<file path="src/rtl/onehot_grant_decoder.sv">
`default_nettype none
// ============================================================================
// Module   : onehot_grant_decoder
// Brief    : Buffers encoded indices in a small FIFO and issues them one at a
//            time as a registered one-hot grant, held until done is pulsed.
//            Optional all-zero gap between consecutive grants.
// Revision : 1.0 - initial release
// ============================================================================
module onehot_grant_decoder #(
  parameter int N_OUT = 8,
  parameter int IDX_W = 3,
  parameter int DEPTH = 4,
  parameter int GAP   = 1
) (
  input  logic                     clk,
  input  logic                     rst_n,
  input  logic                     in_valid,
  input  logic [IDX_W-1:0]         in_idx,
  output logic                     in_ready,
  output logic [N_OUT-1:0]         grant,
  output logic                     grant_valid,
  output logic [IDX_W-1:0]         grant_idx,
  input  logic                     done,
  output logic [$clog2(DEPTH):0]   count,
  output logic                     err_idx
);

  localparam int PTR_W  = $clog2(DEPTH);
  localparam int CNT_W  = PTR_W + 1;
  localparam int GCNT_W = (GAP > 1) ? $clog2(GAP) : 1;
  localparam logic [GCNT_W-1:0] GAP_LOAD  = (GAP > 0) ? GCNT_W'(GAP - 1) : '0;
  localparam logic [IDX_W:0]    N_OUT_LIM = (IDX_W + 1)'(N_OUT);
  localparam logic [CNT_W-1:0]  DEPTH_C   = CNT_W'(DEPTH);

  typedef enum logic [1:0] {
    IDLE  = 2'd0,
    GRANT = 2'd1,
    GAPW  = 2'd2
  } state_t;

  state_t              state;
  logic [GCNT_W-1:0]   gap_cnt;
  logic [IDX_W-1:0]    mem [DEPTH];
  logic [PTR_W-1:0]    wr_ptr;
  logic [PTR_W-1:0]    rd_ptr;

  logic                push;
  logic                bad_idx;
  logic                store;
  logic                pop;
  logic                has_entry;
  logic [IDX_W-1:0]    head;

  // Decode an index into a one-hot vector; out-of-range indices never reach here.
  function automatic logic [N_OUT-1:0] decode(input logic [IDX_W-1:0] idx);
    logic [N_OUT-1:0] v;
    v = '0;
    for (int i = 0; i < N_OUT; i++) begin
      v[i] = (idx == IDX_W'(i));
    end
    return v;
  endfunction

  // Readiness depends only on occupancy, so a same-cycle pop never frees a slot.
  assign in_ready  = (count < DEPTH_C);
  assign push      = in_valid && in_ready;
  assign bad_idx   = ({1'b0, in_idx} >= N_OUT_LIM);
  assign store     = push && !bad_idx;
  assign has_entry = (count != '0);
  assign head      = mem[rd_ptr];
  // Pops happen when IDLE loads a grant, or when a back-to-back reload occurs (GAP==0).
  assign pop       = ((state == IDLE) && has_entry) ||
                     ((state == GRANT) && done && (GAP == 0) && has_entry);

  // FIFO storage; data needs no reset since count guards every read.
  always_ff @(posedge clk) begin
    if (store) begin
      mem[wr_ptr] <= in_idx;
    end
  end

  // FIFO pointers and occupancy; pointers wrap naturally at power-of-2 depth.
  always_ff @(posedge clk) begin
    if (!rst_n) begin
      wr_ptr <= '0;
      rd_ptr <= '0;
      count  <= '0;
    end else begin
      if (store) wr_ptr <= wr_ptr + PTR_W'(1);
      if (pop)   rd_ptr <= rd_ptr + PTR_W'(1);
      case ({store, pop})
        2'b10:   count <= count + CNT_W'(1);
        2'b01:   count <= count - CNT_W'(1);
        default: count <= count;
      endcase
    end
  end

  // Grant sequencer with registered grant, grant_valid, grant_idx and err_idx.
  always_ff @(posedge clk) begin
    if (!rst_n) begin
      state       <= IDLE;
      grant       <= '0;
      grant_valid <= 1'b0;
      grant_idx   <= '0;
      gap_cnt     <= '0;
      err_idx     <= 1'b0;
    end else begin
      err_idx <= push && bad_idx;
      case (state)
        IDLE: begin
          if (has_entry) begin
            grant       <= decode(head);
            grant_idx   <= head;
            grant_valid <= 1'b1;
            state       <= GRANT;
          end
        end
        GRANT: begin
          if (done) begin
            if (GAP > 0) begin
              grant       <= '0;
              grant_idx   <= '0;
              grant_valid <= 1'b0;
              gap_cnt     <= GAP_LOAD;
              state       <= GAPW;
            end else if (has_entry) begin
              grant       <= decode(head);
              grant_idx   <= head;
              grant_valid <= 1'b1;
            end else begin
              grant       <= '0;
              grant_idx   <= '0;
              grant_valid <= 1'b0;
              state       <= IDLE;
            end
          end
        end
        GAPW: begin
          if (gap_cnt == '0) begin
            state <= IDLE;
          end else begin
            gap_cnt <= gap_cnt - GCNT_W'(1);
          end
        end
        default: begin
          grant       <= '0;
          grant_idx   <= '0;
          grant_valid <= 1'b0;
          state       <= IDLE;
        end
      endcase
    end
  end

endmodule
`default_nettype wire

</file>
<file path="config.mk">
export PLATFORM = asap7
export DESIGN_NAME = onehot_grant_decoder
export DESIGN_NICKNAME = d
export VERILOG_FILES = /design/src/rtl/onehot_grant_decoder.sv
export SDC_FILE = /design/constraint.sdc
export NUM_CORES = 1
export LEC_CHECK = 0
export ABC_AREA = 1
export BUFFER_PORTS_ARGS = -buffer_cell BUFx2_ASAP7_75t_R
export CORE_MARGIN = 0.5
export CORE_UTILIZATION = 45
export CORNER = BC
export DETAILED_ROUTE_END_ITERATION = 10
export HOLD_SLACK_MARGIN = 6.0
export PLACE_DENSITY = 0.68
export SLEW_MARGIN = 30
export SYNTH_ARGS = -nofsm -noshare
export SYNTH_HDL_FRONTEND = slang
export SYNTH_SLANG_ARGS = --single-unit
</file>
<file path="constraint.sdc">
# times in ps, capacitances in fF
create_clock -name clk -period 140 [get_ports clk]
set_clock_uncertainty 5 [all_clocks]
set_input_delay 35 -clock clk [delete_from_list [all_inputs] [get_ports clk]]
set_output_delay 35 -clock clk [all_outputs]
set_load 2 [all_outputs]
</file>
# ---- Yosys cells after proc, flatten, opt, wreduce, memory -nomap -nowiden
# Memories as Yosys holds them, arrays and structs flattened. A register that Yosys moved wholly into a read port is not among the register bits.
# Cells that the tools add are included.
dict set report word_totals {
  output_inout_bits 17
  inputBits 7
  mem_count 1
  regBits 22
  ram_bits 12
}
# name words word_bits rd rd_ports_with_merged_regs wr line_no
set mem_list {}
lappend mem_list {mem 4 3 1 1 1 43} ;# logic [IDX_W-1:0] mem [DEPTH];
dict set report op_classes {
  magnitude_cmp 1
  addsub 5
  n_bitwise 1
  reduce_logical 10
  eq_ne 14
  n_mux 20
}
# operator count
set op_table {}
lappend op_table {{8-bit one-hot mux with 3 select lines} 1}
lappend op_table {{8-bit 2-to-1 mux} 2}
lappend op_table {{3-bit == test, second input constant} 4}
lappend op_table {{2-bit 2-to-1 mux} 5}
lappend op_table {{3-bit one-hot mux with 3 select lines} 1}
lappend op_table {{3-bit by 2-bit == test with 1-bit output, second input constant} 2}
lappend op_table {{3-bit 2-to-1 mux} 2}
lappend op_table {{2-bit inequality test, second input constant} 3}
lappend op_table {{2-bit one-hot mux with 3 select lines} 1}
lappend op_table {{3-bit one-hot mux with 2 select lines} 1}
lappend op_table {{3-bit AND reduction} 2}
lappend op_table {{1-bit 2-to-1 mux} 5}
lappend op_table {{2-bit by 1-bit adder with 2-bit output, second input constant} 2}
lappend op_table {{2-bit by 1-bit == test with 1-bit output, second input constant} 2}
lappend op_table {{2-bit == test, second input constant} 2}
lappend op_table {{2-bit nonzero test} 2}
lappend op_table {{3-bit by 1-bit adder with 3-bit output, second input constant} 1}
lappend op_table {{3-bit by 1-bit == test with 1-bit output, second input constant} 1}
lappend op_table {{3-bit logical NOT} 1}
lappend op_table {{3-bit less-than comparator, second input constant} 1}
lappend op_table {{1-bit one-hot mux with 3 select lines} 1}
lappend op_table {{3-bit nonzero test} 1}
lappend op_table {{3-bit by 1-bit subtractor with 3-bit output, second input constant} 1}
lappend op_table {{1-bit logical AND} 2}
lappend op_table {{5 further kinds} 5}

# ---- Depth between registers and ports, before layout
# Gate-level depths: netlist (run 1).
dict set report logic_depth {
  depth_word 4
  mapped_depth 8
  depth_no_buf 7
}

# ---- Worst setup path before layout (run 1)
# Ideal clock, no wire load.
dict set report synth_timing {
  path_type {register -> register}
  from {register count[2]}
  to {register wr_ptr[1]}
  arrival_ps 140.9
  path_stages_with_launch 6
  path_slack_ps -21.0
  path_cell_list {DFFHQNx1 -> NAND2x2 -> NOR2x1 -> AND2x2 -> NOR2x1 -> OA21x2}
}
dict set report synth_between {
  elab_chain_cells 2
}
# element line_no
set synth_lines {}
lappend synth_lines {{start, declared} 24} ;# output logic [$clog2(DEPTH):0] count,
lappend synth_lines {{start signal, assigned} 92} ;# 2'b10: count <= count + CNT_W'(1);
lappend synth_lines {{start signal, assigned} 93} ;# 2'b01: count <= count - CNT_W'(1);
lappend synth_lines {{start signal, assigned} 94} ;# default: count <= count;
lappend synth_lines {{3-bit less-than comparator} 65} ;# assign in_ready = (count < DEPTH_C);
lappend synth_lines {{1-bit logical AND} 66} ;# assign push = in_valid && in_ready;
lappend synth_lines {{end signal, assigned} 89} ;# if (store) wr_ptr <= wr_ptr + PTR_W'(1);
lappend synth_lines {{end, declared} 44} ;# logic [PTR_W-1:0] wr_ptr;
# No other way between the ends.
# A chain may end at the register's enable or synchronous reset.

# ---- Worst setup path after layout (run 1)
dict set report layout_timing {
  from {register count[0]}
  to {register grant[6]}
}
dict set report layout_between {
  elab_chain_cells 3
}
# element line_no
set layout_lines {}
lappend layout_lines {{3-bit nonzero test} 69} ;# assign has_entry = (count != '0);
lappend layout_lines {{2-bit inequality test (no source line)} -}
lappend layout_lines {{3-bit AND reduction (no source line)} -}
lappend layout_lines {{end signal, assigned} 113} ;# grant <= decode(head);
lappend layout_lines {{end signal, assigned} 128} ;# grant <= decode(head);
lappend layout_lines {{end, declared} 20} ;# output logic [N_OUT-1:0] grant,
# No other way between the ends.

==> run summary, run 1 <==
GLOBAL ROUTE
--------------------------------------------------------------------------------
Maximum number of pins on one net before global-route repair ......           13
First-pass GRT wire length ........................................       729 um
Global Route Usage Sum ............................................        7.35%
Number of global-route vias before repair .........................         1735
Total global routing overflow .....................................            0

ROUTING
--------------------------------------------------------------------------------
Average routed wire per standard cell .............................      1.25 um
Number of iterations in the first detailed-routing pass ...........            4
Number of nets with antenna violations after detailed routing .....            0
Via count .........................................................         1867
WL M4 .............................................................        19 um
Drt via density ...................................................         5.36
DRT M2 WL .........................................................       181 um
Routed WL .........................................................       434 um
Starting DRT DRC Count ............................................           19
Detailed-route DRC error count ....................................            0
Total M3 wirelength after detailed routing ........................       221 um

CTS
--------------------------------------------------------------------------------
TritonCTS clock tree ..............................................        built
Reg clk slew, reported paths ......................................        24 ps
CTS Buf Count .....................................................            5
Clock sink total ..................................................           35
Clock buffer depth ................................................            2
H-Tree Level Count ................................................            2
Later-pin clock latency in the skew report ........................        38 ps
Root Buffer ....................................................... BUFx2_ASAP7_75t_R

SYNTH
--------------------------------------------------------------------------------
Post-synth top cells .............................................. 35 x DFFHQNx1_ASAP7_75t_R, 35 x NOR2x1_ASAP7_75t_R, 26 x INVx1_ASAP7_75t_R
Synth top area share ..............................................        38.5%
Warnings from Yosys ...............................................            1
Average cell area after synthesis .................................    0.128 um2
Syn nets ..........................................................          214
Cells after Synth .................................................          207
Cell taking the most area after synthesis ......................... DFFHQNx1_ASAP7_75t_R
Flip-flop and latch count after synthesis .........................           35
Synth unique cells ................................................           25
Primary FF master, synth .......................................... DFFHQNx1_ASAP7_75t_R
Async set-or-reset flop fraction in the synthesized netlist .......           0%
Cell area after technology mapping ................................     26.5 um2
Cells taking the most area after synthesis ........................ DFFHQNx1_ASAP7_75t_R 39%, NOR2x1_ASAP7_75t_R 12%, OAI21x1_ASAP7_75t_R 9.7%
Sequential share of the synthesized area ..........................        38.5%

POWER
--------------------------------------------------------------------------------
P_leak ............................................................      25.5 nW
Peak VDD IR .......................................................      10.2 mV
Total power per unit cell area .................................... 63300 nW/um2

TIMING
--------------------------------------------------------------------------------
Final count of negative-setup-slack endpoints .....................           45
Maximum frequency from static timing analysis .....................     6110 MHz
Min Tclk post-route ...............................................       164 ps
Setup_tns .........................................................      -549 ps
Transition time at the pin with the least slew margin .............      42.1 ps
Slew headroom .....................................................        86.8%
Hold slack final ..................................................      7.34 ps
RSZ-0062 raised after global routing ..............................         true
Final hold violations .............................................            0
Share of the cycle needed by the critical path after routing ......         117%
Post-route setup slack ............................................     -23.6 ps
Pins Over Slew Limit ..............................................            0

SETUP PATH
--------------------------------------------------------------------------------
CP max stage cell ................................................. DFFHQNx2_ASAP7_75t_R
CP Data Arrival Time ..............................................       188 ps
Worst Setup Start Kind ............................................     register
Worst stage delay on the critical path ............................        46 ps
Top fanout value on the critical path .............................            6
Startpoint-to-endpoint class of the critical path .................   reg -> reg
Sequence of cells on the critical path ............................ BUFx3 -> NAND2x2 -> BUFx6f -> INVx5 -> NAND2x2 -> OAI21x1 -> BUFx6f -> OAI21x1 -> AOI21x1
Critical path buffers and inverters ...............................            4
Critical path required time .......................................       164 ps
Endpoint class of the critical path ...............................     register
Family with the most delay on the worst path ...................... buffers and inverters

FINAL LAYOUT
--------------------------------------------------------------------------------
Number of nets in the finished design .............................          298
Fillers ...........................................................          312
Count of antenna diodes in the layout .............................            0
Area added between synthesis and finish ...........................        38.7%
Fraction of final layout cells with drive strength greater than 1 .        44.2%

PLACEMENT
--------------------------------------------------------------------------------
Post-DP HPWL ......................................................       309 um
Count of input and output buffers .................................           22
Last weighted congestion value of the routability-driven placer ...        0.506

DIE
--------------------------------------------------------------------------------
Initial core utilization ..........................................        46.0%
Die extent in y ...................................................      8.67 um
Cell Rows .........................................................           28
Die area ..........................................................     75.2 um2
I/O pin total .....................................................           24
Total core area ...................................................     57.6 um2
Horizontal die dimension ..........................................      8.67 um

WORST HOLD PATH
--------------------------------------------------------------------------------
Classification of the worst-slack hold path .......................    in -> reg

RUN STATUS
--------------------------------------------------------------------------------
Outcome ........................................................... finished with violations
Failing checks .................................................... setup timing

JOB
--------------------------------------------------------------------------------
Reported max-cap violation count ..................................            0

## layer usage
layer | up-vias | track usage (%) | share of wire (%)
M7 | - | 0 | 0
M6 | 0 | 0 | 0
M5 | 0 | 2.15 | 2.5
M4 | 20 | 2.60 | 4.4
M3 | 45 | 14.2 | 51
M2 | 985 | 16.8 | 42
M1 | 817 | - | -
## final cells by class
cell class / count / area (um2) / share of cell area, %
Tie cell: 1 / 0.0437 / 0.119
Tap cell: 56 / 1.63 / 4.45
Multi-Input combinational cell: 131 / 14.3 / 38.9
Timing Repair Buffer: 84 / 8.05 / 21.9
Sequential cell: 35 / 10.2 / 27.9
Clock buffer: 8 / 0.671 / 1.83
Inverter: 33 / 1.82 / 4.96
## logic make-up after synthesis
group,count (synthesis),synth area share (%)
DFF,35,38.5
and+or+nand+nor,72,27.4
other,1,0.165
AOI/OAI and AO/OA,59,24.7
buffers and inverters,40,9.20
## cell usage in the layout, fill, tap and decap left out, drive strengths merged
cell / instances
NOR2: 39
INV: 33
AO21: 10
OR3: 1
OAI22: 2
OA21: 8
OAI21: 22
TIELO: 1
AND3: 3
AND2: 3
AOI21: 17
AND4: 1
DFFHQN: 35
NAND2: 20
BUF: 92
NOR3: 2
NAND3: 3
## stage by stage
| step | utilization (%) | setup slack, ps | cell area (um2) | instances | total power [mW] |
|---|---|---|---|---|---|
| 2_1_floorplan | - | -15.7 | 26.9 | 207 | 1.57 |
| 3_3_place_gp | 56.3 | -15.9 | 32.4 | 308 | 1.85 |
| 3_5_place_dp | 56.3 | -16.7 | 32.4 | 308 | 1.85 |
| 4_1_cts | 62.2 | -21.5 | 35.8 | 340 | 2.26 |
| 5_1_grt | 63.8 | -28.3 | 36.7 | 348 | 2.40 |
| 6_report | 63.8 | -23.6 | 36.7 | 348 | 2.33 |
## worst reg2reg max path: stages, from the launching register on
cell and delay [ps]:
DFFHQNx2_ASAP7_75t_R 46, BUFx3_ASAP7_75t_R 16, NAND2x2_ASAP7_75t_R 8, BUFx6f_ASAP7_75t_R 14, INVx5_ASAP7_75t_R 6, NAND2x2_ASAP7_75t_R 6, OAI21x1_ASAP7_75t_R 14, BUFx6f_ASAP7_75t_R 19
OAI21x1_ASAP7_75t_R 11, AOI21x1_ASAP7_75t_R 10
## where the power goes
group          internal [mW]  total (mW)  leakage [nW]  switching, mW
sequential             0.588       0.666          5.65         0.0783
clock                 0.0914       0.219         0.435          0.127
combinational          0.697        1.44          19.4          0.743
## state kept, by name, indices dropped and copies added, names as in the netlist, named ones only
name and flops:
wr_ptr 2, count 3, mem 12, rd_ptr 2
grant_valid 1, grant 8, state 2, grant_idx 3
## path summary, 6_finish.rpt
kind,from,endpoint,slack (ps),depth (start not counted)
worst max-delay path,count[0],grant[6],-24,9
worst min-delay path,in_idx[0],mem[2][0],7,2
worst max register to register,count[0],grant[6],-24,9
worst min register to register,mem[0][1],mem[0][1],42,2
## repair_timing
item	CTS	global route
cloned	1	0
setup endpoints to repair	48	49
hold buffers	3	1
endpoints found under the hold margin	2	2
gates resized for setup	29	8
setup buffers	20	8
pin swaps	17	9
(Power assumes the default switching activity.)
==> inputs of run 2 (changes only) <==
--- a/config.mk
+++ b/config.mk
@@ -6,7 +6,7 @@
 export NUM_CORES = 1
 export LEC_CHECK = 0
 export ABC_AREA = 1
-export BUFFER_PORTS_ARGS = -buffer_cell BUFx2_ASAP7_75t_R
+export BUFFER_PORTS_ARGS = -buffer_cell BUFx4_ASAP7_75t_R
 export CORE_MARGIN = 0.5
 export CORE_UTILIZATION = 45
 export CORNER = BC
==> run 2 against run 1 <==
The run still ends with setup timing unresolved. Flip-flop and latch count is the same. Wire length shrank 2.8%. Sequential share of layout area shrank 0.29 points. Combinational power is essentially flat. Critical path depth shrank 6. First-iteration DRC count shrank 37%. Count of clock-buffer cells in the layout shrank 2.
==> run summary, run 2 (synthesis gave the netlist of run 1 again) <==
RUN STATUS
-------------------------------------------------------------------------------------
Outcome ................................................................ finished with violations
Failing checks ......................................................... setup timing

FINAL LAYOUT
-------------------------------------------------------------------------------------
Register containing the most flip-flops in the final layout ............          mem
Number of nets in the finished design ..................................          295
Count of antenna diodes in the layout ..................................            0
Fillers ................................................................          306
Total area of sequential cells .........................................     10.2 um2
Fraction of final layout cells with drive strength greater than 1 ......        43.6%
Most frequent standard cell in the layout excluding fill and tap cells . BUFx3_ASAP7_75t_R
Highest-count cells in the layout ignoring fill and taps ............... 43 x BUFx3_ASAP7_75t_R, 33 x NOR2x1_ASAP7_75t_R, 32 x DFFHQNx1_ASAP7_75t_R, 22 x INVx1_ASAP7_75t_R, 22 x OAI21x1_ASAP7_75t_R
Max reg flops ..........................................................           12
Largest regs ........................................................... mem: 12 flops, grant: 8 flops
Area added between synthesis and finish ................................        40.4%
Filler-free cell count of the finished design ..........................          345
Final standard cell utilization of the core ............................        64.6%
Multi-input gate area ..................................................     14.2 um2

TIMING
-------------------------------------------------------------------------------------
Final hold violations ..................................................            0
Slew headroom ..........................................................        87.6%
Share of the cycle needed by the critical path after routing ...........         117%
Setup_tns ..............................................................      -609 ps
Maximum frequency from static timing analysis ..........................     6090 MHz
Post-route setup slack .................................................     -24.1 ps
Min Tclk post-route ....................................................       164 ps
Pins Over Slew Limit ...................................................            0
RSZ-0062 raised after global routing ...................................         true
Transition time at the pin with the least slew margin ..................      39.7 ps
Final count of negative-setup-slack endpoints ..........................           49

PLACEMENT
-------------------------------------------------------------------------------------
Total instance count after detailed placement ..........................          304
Last weighted congestion value of the routability-driven placer ........        0.513
Count of input and output buffers ......................................           22
Post-DP HPWL ...........................................................       314 um
Worst slack, placed ....................................................     -16.7 ps

DIE
-------------------------------------------------------------------------------------
Die area ...............................................................     75.2 um2
Die extent in y ........................................................      8.67 um
Initial core utilization ...............................................        46.0%
Total core area ........................................................     57.6 um2
I/O pin total ..........................................................           24
Cell Rows ..............................................................           28
Horizontal die dimension ...............................................      8.67 um

POWER
-------------------------------------------------------------------------------------
Sequential share of power ..............................................        28.8%
Internal Dissipation ...................................................      1.37 mW
Total power ............................................................      2.33 mW
P_leak .................................................................      26.3 nW
Net switching power ....................................................     0.952 mW
Proportion of total power due to net switching .........................        40.9%
Peak VDD IR ............................................................      12.2 mV
Relative contribution of combinational cells to total power ............        62.6%
Total power per unit cell area ......................................... 62600 nW/um2
Clock network fraction of total power ..................................         8.6%

SETUP PATH
-------------------------------------------------------------------------------------
CP Data Arrival Time ...................................................       124 ps
Worst r2r src ..........................................................     count[2]
Sequence of cells on the critical path ................................. BUFx6f -> BUFx6f -> BUFx6f
Startpoint-to-endpoint class of the critical path ......................   reg -> out
Worst stage delay on the critical path .................................        47 ps
Critical path required time ............................................       100 ps
Endpoint class of the critical path .................................... primary output
Worst Setup Start Kind .................................................     register
Capture instance of the worst register-to-register path ................ grant_idx[2]
Cell depth of the worst flop-to-flop path ..............................            7
Cell type with the highest occurrence count on the critical path ....... BUFx6f_ASAP7_75t_R
Top fanout value on the critical path ..................................            2
CP max stage cell ...................................................... DFFHQNx2_ASAP7_75t_R
Register-to-register path setup slack ..................................       -23 ps

ROUTING
-------------------------------------------------------------------------------------
Number of nets with antenna violations after detailed routing ..........            0
Average routed wire per standard cell ..................................      1.22 um
Detailed-route DRC error count .........................................            0
Routed WL ..............................................................       422 um
Number of iterations in the first detailed-routing pass ................            2
Starting DRT DRC Count .................................................           12
Via count ..............................................................         1848
Drt via density ........................................................         5.36

CTS
-------------------------------------------------------------------------------------
Later-pin clock latency in the skew report .............................        38 ps
Reg clk slew, reported paths ...........................................        25 ps
CTS Buf Count ..........................................................            5
TritonCTS clock tree ...................................................        built
Clock buffer depth .....................................................            2
H-Tree Level Count .....................................................            2
Clock sink total .......................................................           35
Root Buffer ............................................................ BUFx2_ASAP7_75t_R

GLOBAL ROUTE
-------------------------------------------------------------------------------------
Total global routing overflow ..........................................            0
Global Route Usage Sum .................................................        7.64%
Number of global-route vias before repair ..............................         1783
Maximum number of pins on one net before global-route repair ...........           13
First-pass GRT wire length .............................................       741 um

WORST HOLD PATH
-------------------------------------------------------------------------------------
Worst Hold Path Cells ..................................................            2
Hold path startpoint ...................................................        rst_n
Worst Hold Endpoint ....................................................     state[1]
Classification of the worst-slack hold path ............................    in -> reg

JOB
-------------------------------------------------------------------------------------
Reported max-cap violation count .......................................            0

==> run 2: power groups by stage <==
stage	Clock, mW	Sequential (mW)	Combinational [mW]
floorplan	0	0.689	0.884
global placement	0	0.688	1.17
detailed placement	0	0.690	1.17
CTS	0.204	0.671	1.37
global route	0.215	0.677	1.52
finish	0.199	0.670	1.46
==> run 2: metrics by stage <==
step	area (um2)	hold WS, ps
6_report	37.2	9.38
5_1_grt	37.2	7.20
4_1_cts	36.0	6.23
3_5_place_dp	32.7	38.3
3_3_place_gp	32.7	38.1
2_1_floorplan	26.9	30.7
==> run 2: how the worst max path moves through the flow <==
stage | from | endpoint | slack (ps) | depth (start not counted)
2_1_floorplan | count[2] | register | -16 | 6
3_3_place_gp | register | grant[4] | -15 | 7
3_5_place_dp | register | grant[4] | -17 | 7
4_1_cts | count[2] | in_ready | -24 | 3
5_1_grt | count[2] | grant_idx[2] | -30 | 7
6_report | count[2] | in_ready | -24 | 3
==> run 2: area by class of cell <==
cell class                 count  share of cell area (%)
sequential                    35                    27.6
clock inverter                 2                   0.392
inverter                      33                    4.90
multi-input combinational    131                    38.3
tap                           56                    4.39
clock buffer                   6                    1.18
timing repair buffer          81                    23.2
tie                            1                   0.118
==> run 2: repair_timing <==
item	4_1_cts	5_1_grt
pin swaps	13	14
gates resized for setup	36	7
hold buffers	0	1
gates cloned	1	0
endpoints found under the hold margin	0	1
setup endpoints to repair	47	50
setup buffers	21	11
==> run 2: per-layer routing <==
layer | up-vias | share of wire (%) | routed length, um | global-route usage (%)
M7 | - | 0 | 0 | 0
M6 | 0 | 0 | 0 | 0
M5 | 0 | 2.6 | 11 | 2.60
M4 | 19 | 5.0 | 21 | 2.28
M3 | 49 | 52 | 218 | 15.6
M2 | 969 | 40 | 170 | 16.6
M1 | 811 | - | - | -
==> run 2: worst max-delay path: cells and delay by family (launching register included) <==
kind                   cells  cell delay (ps)
DFF                        1               47
buffers and inverters      3               39
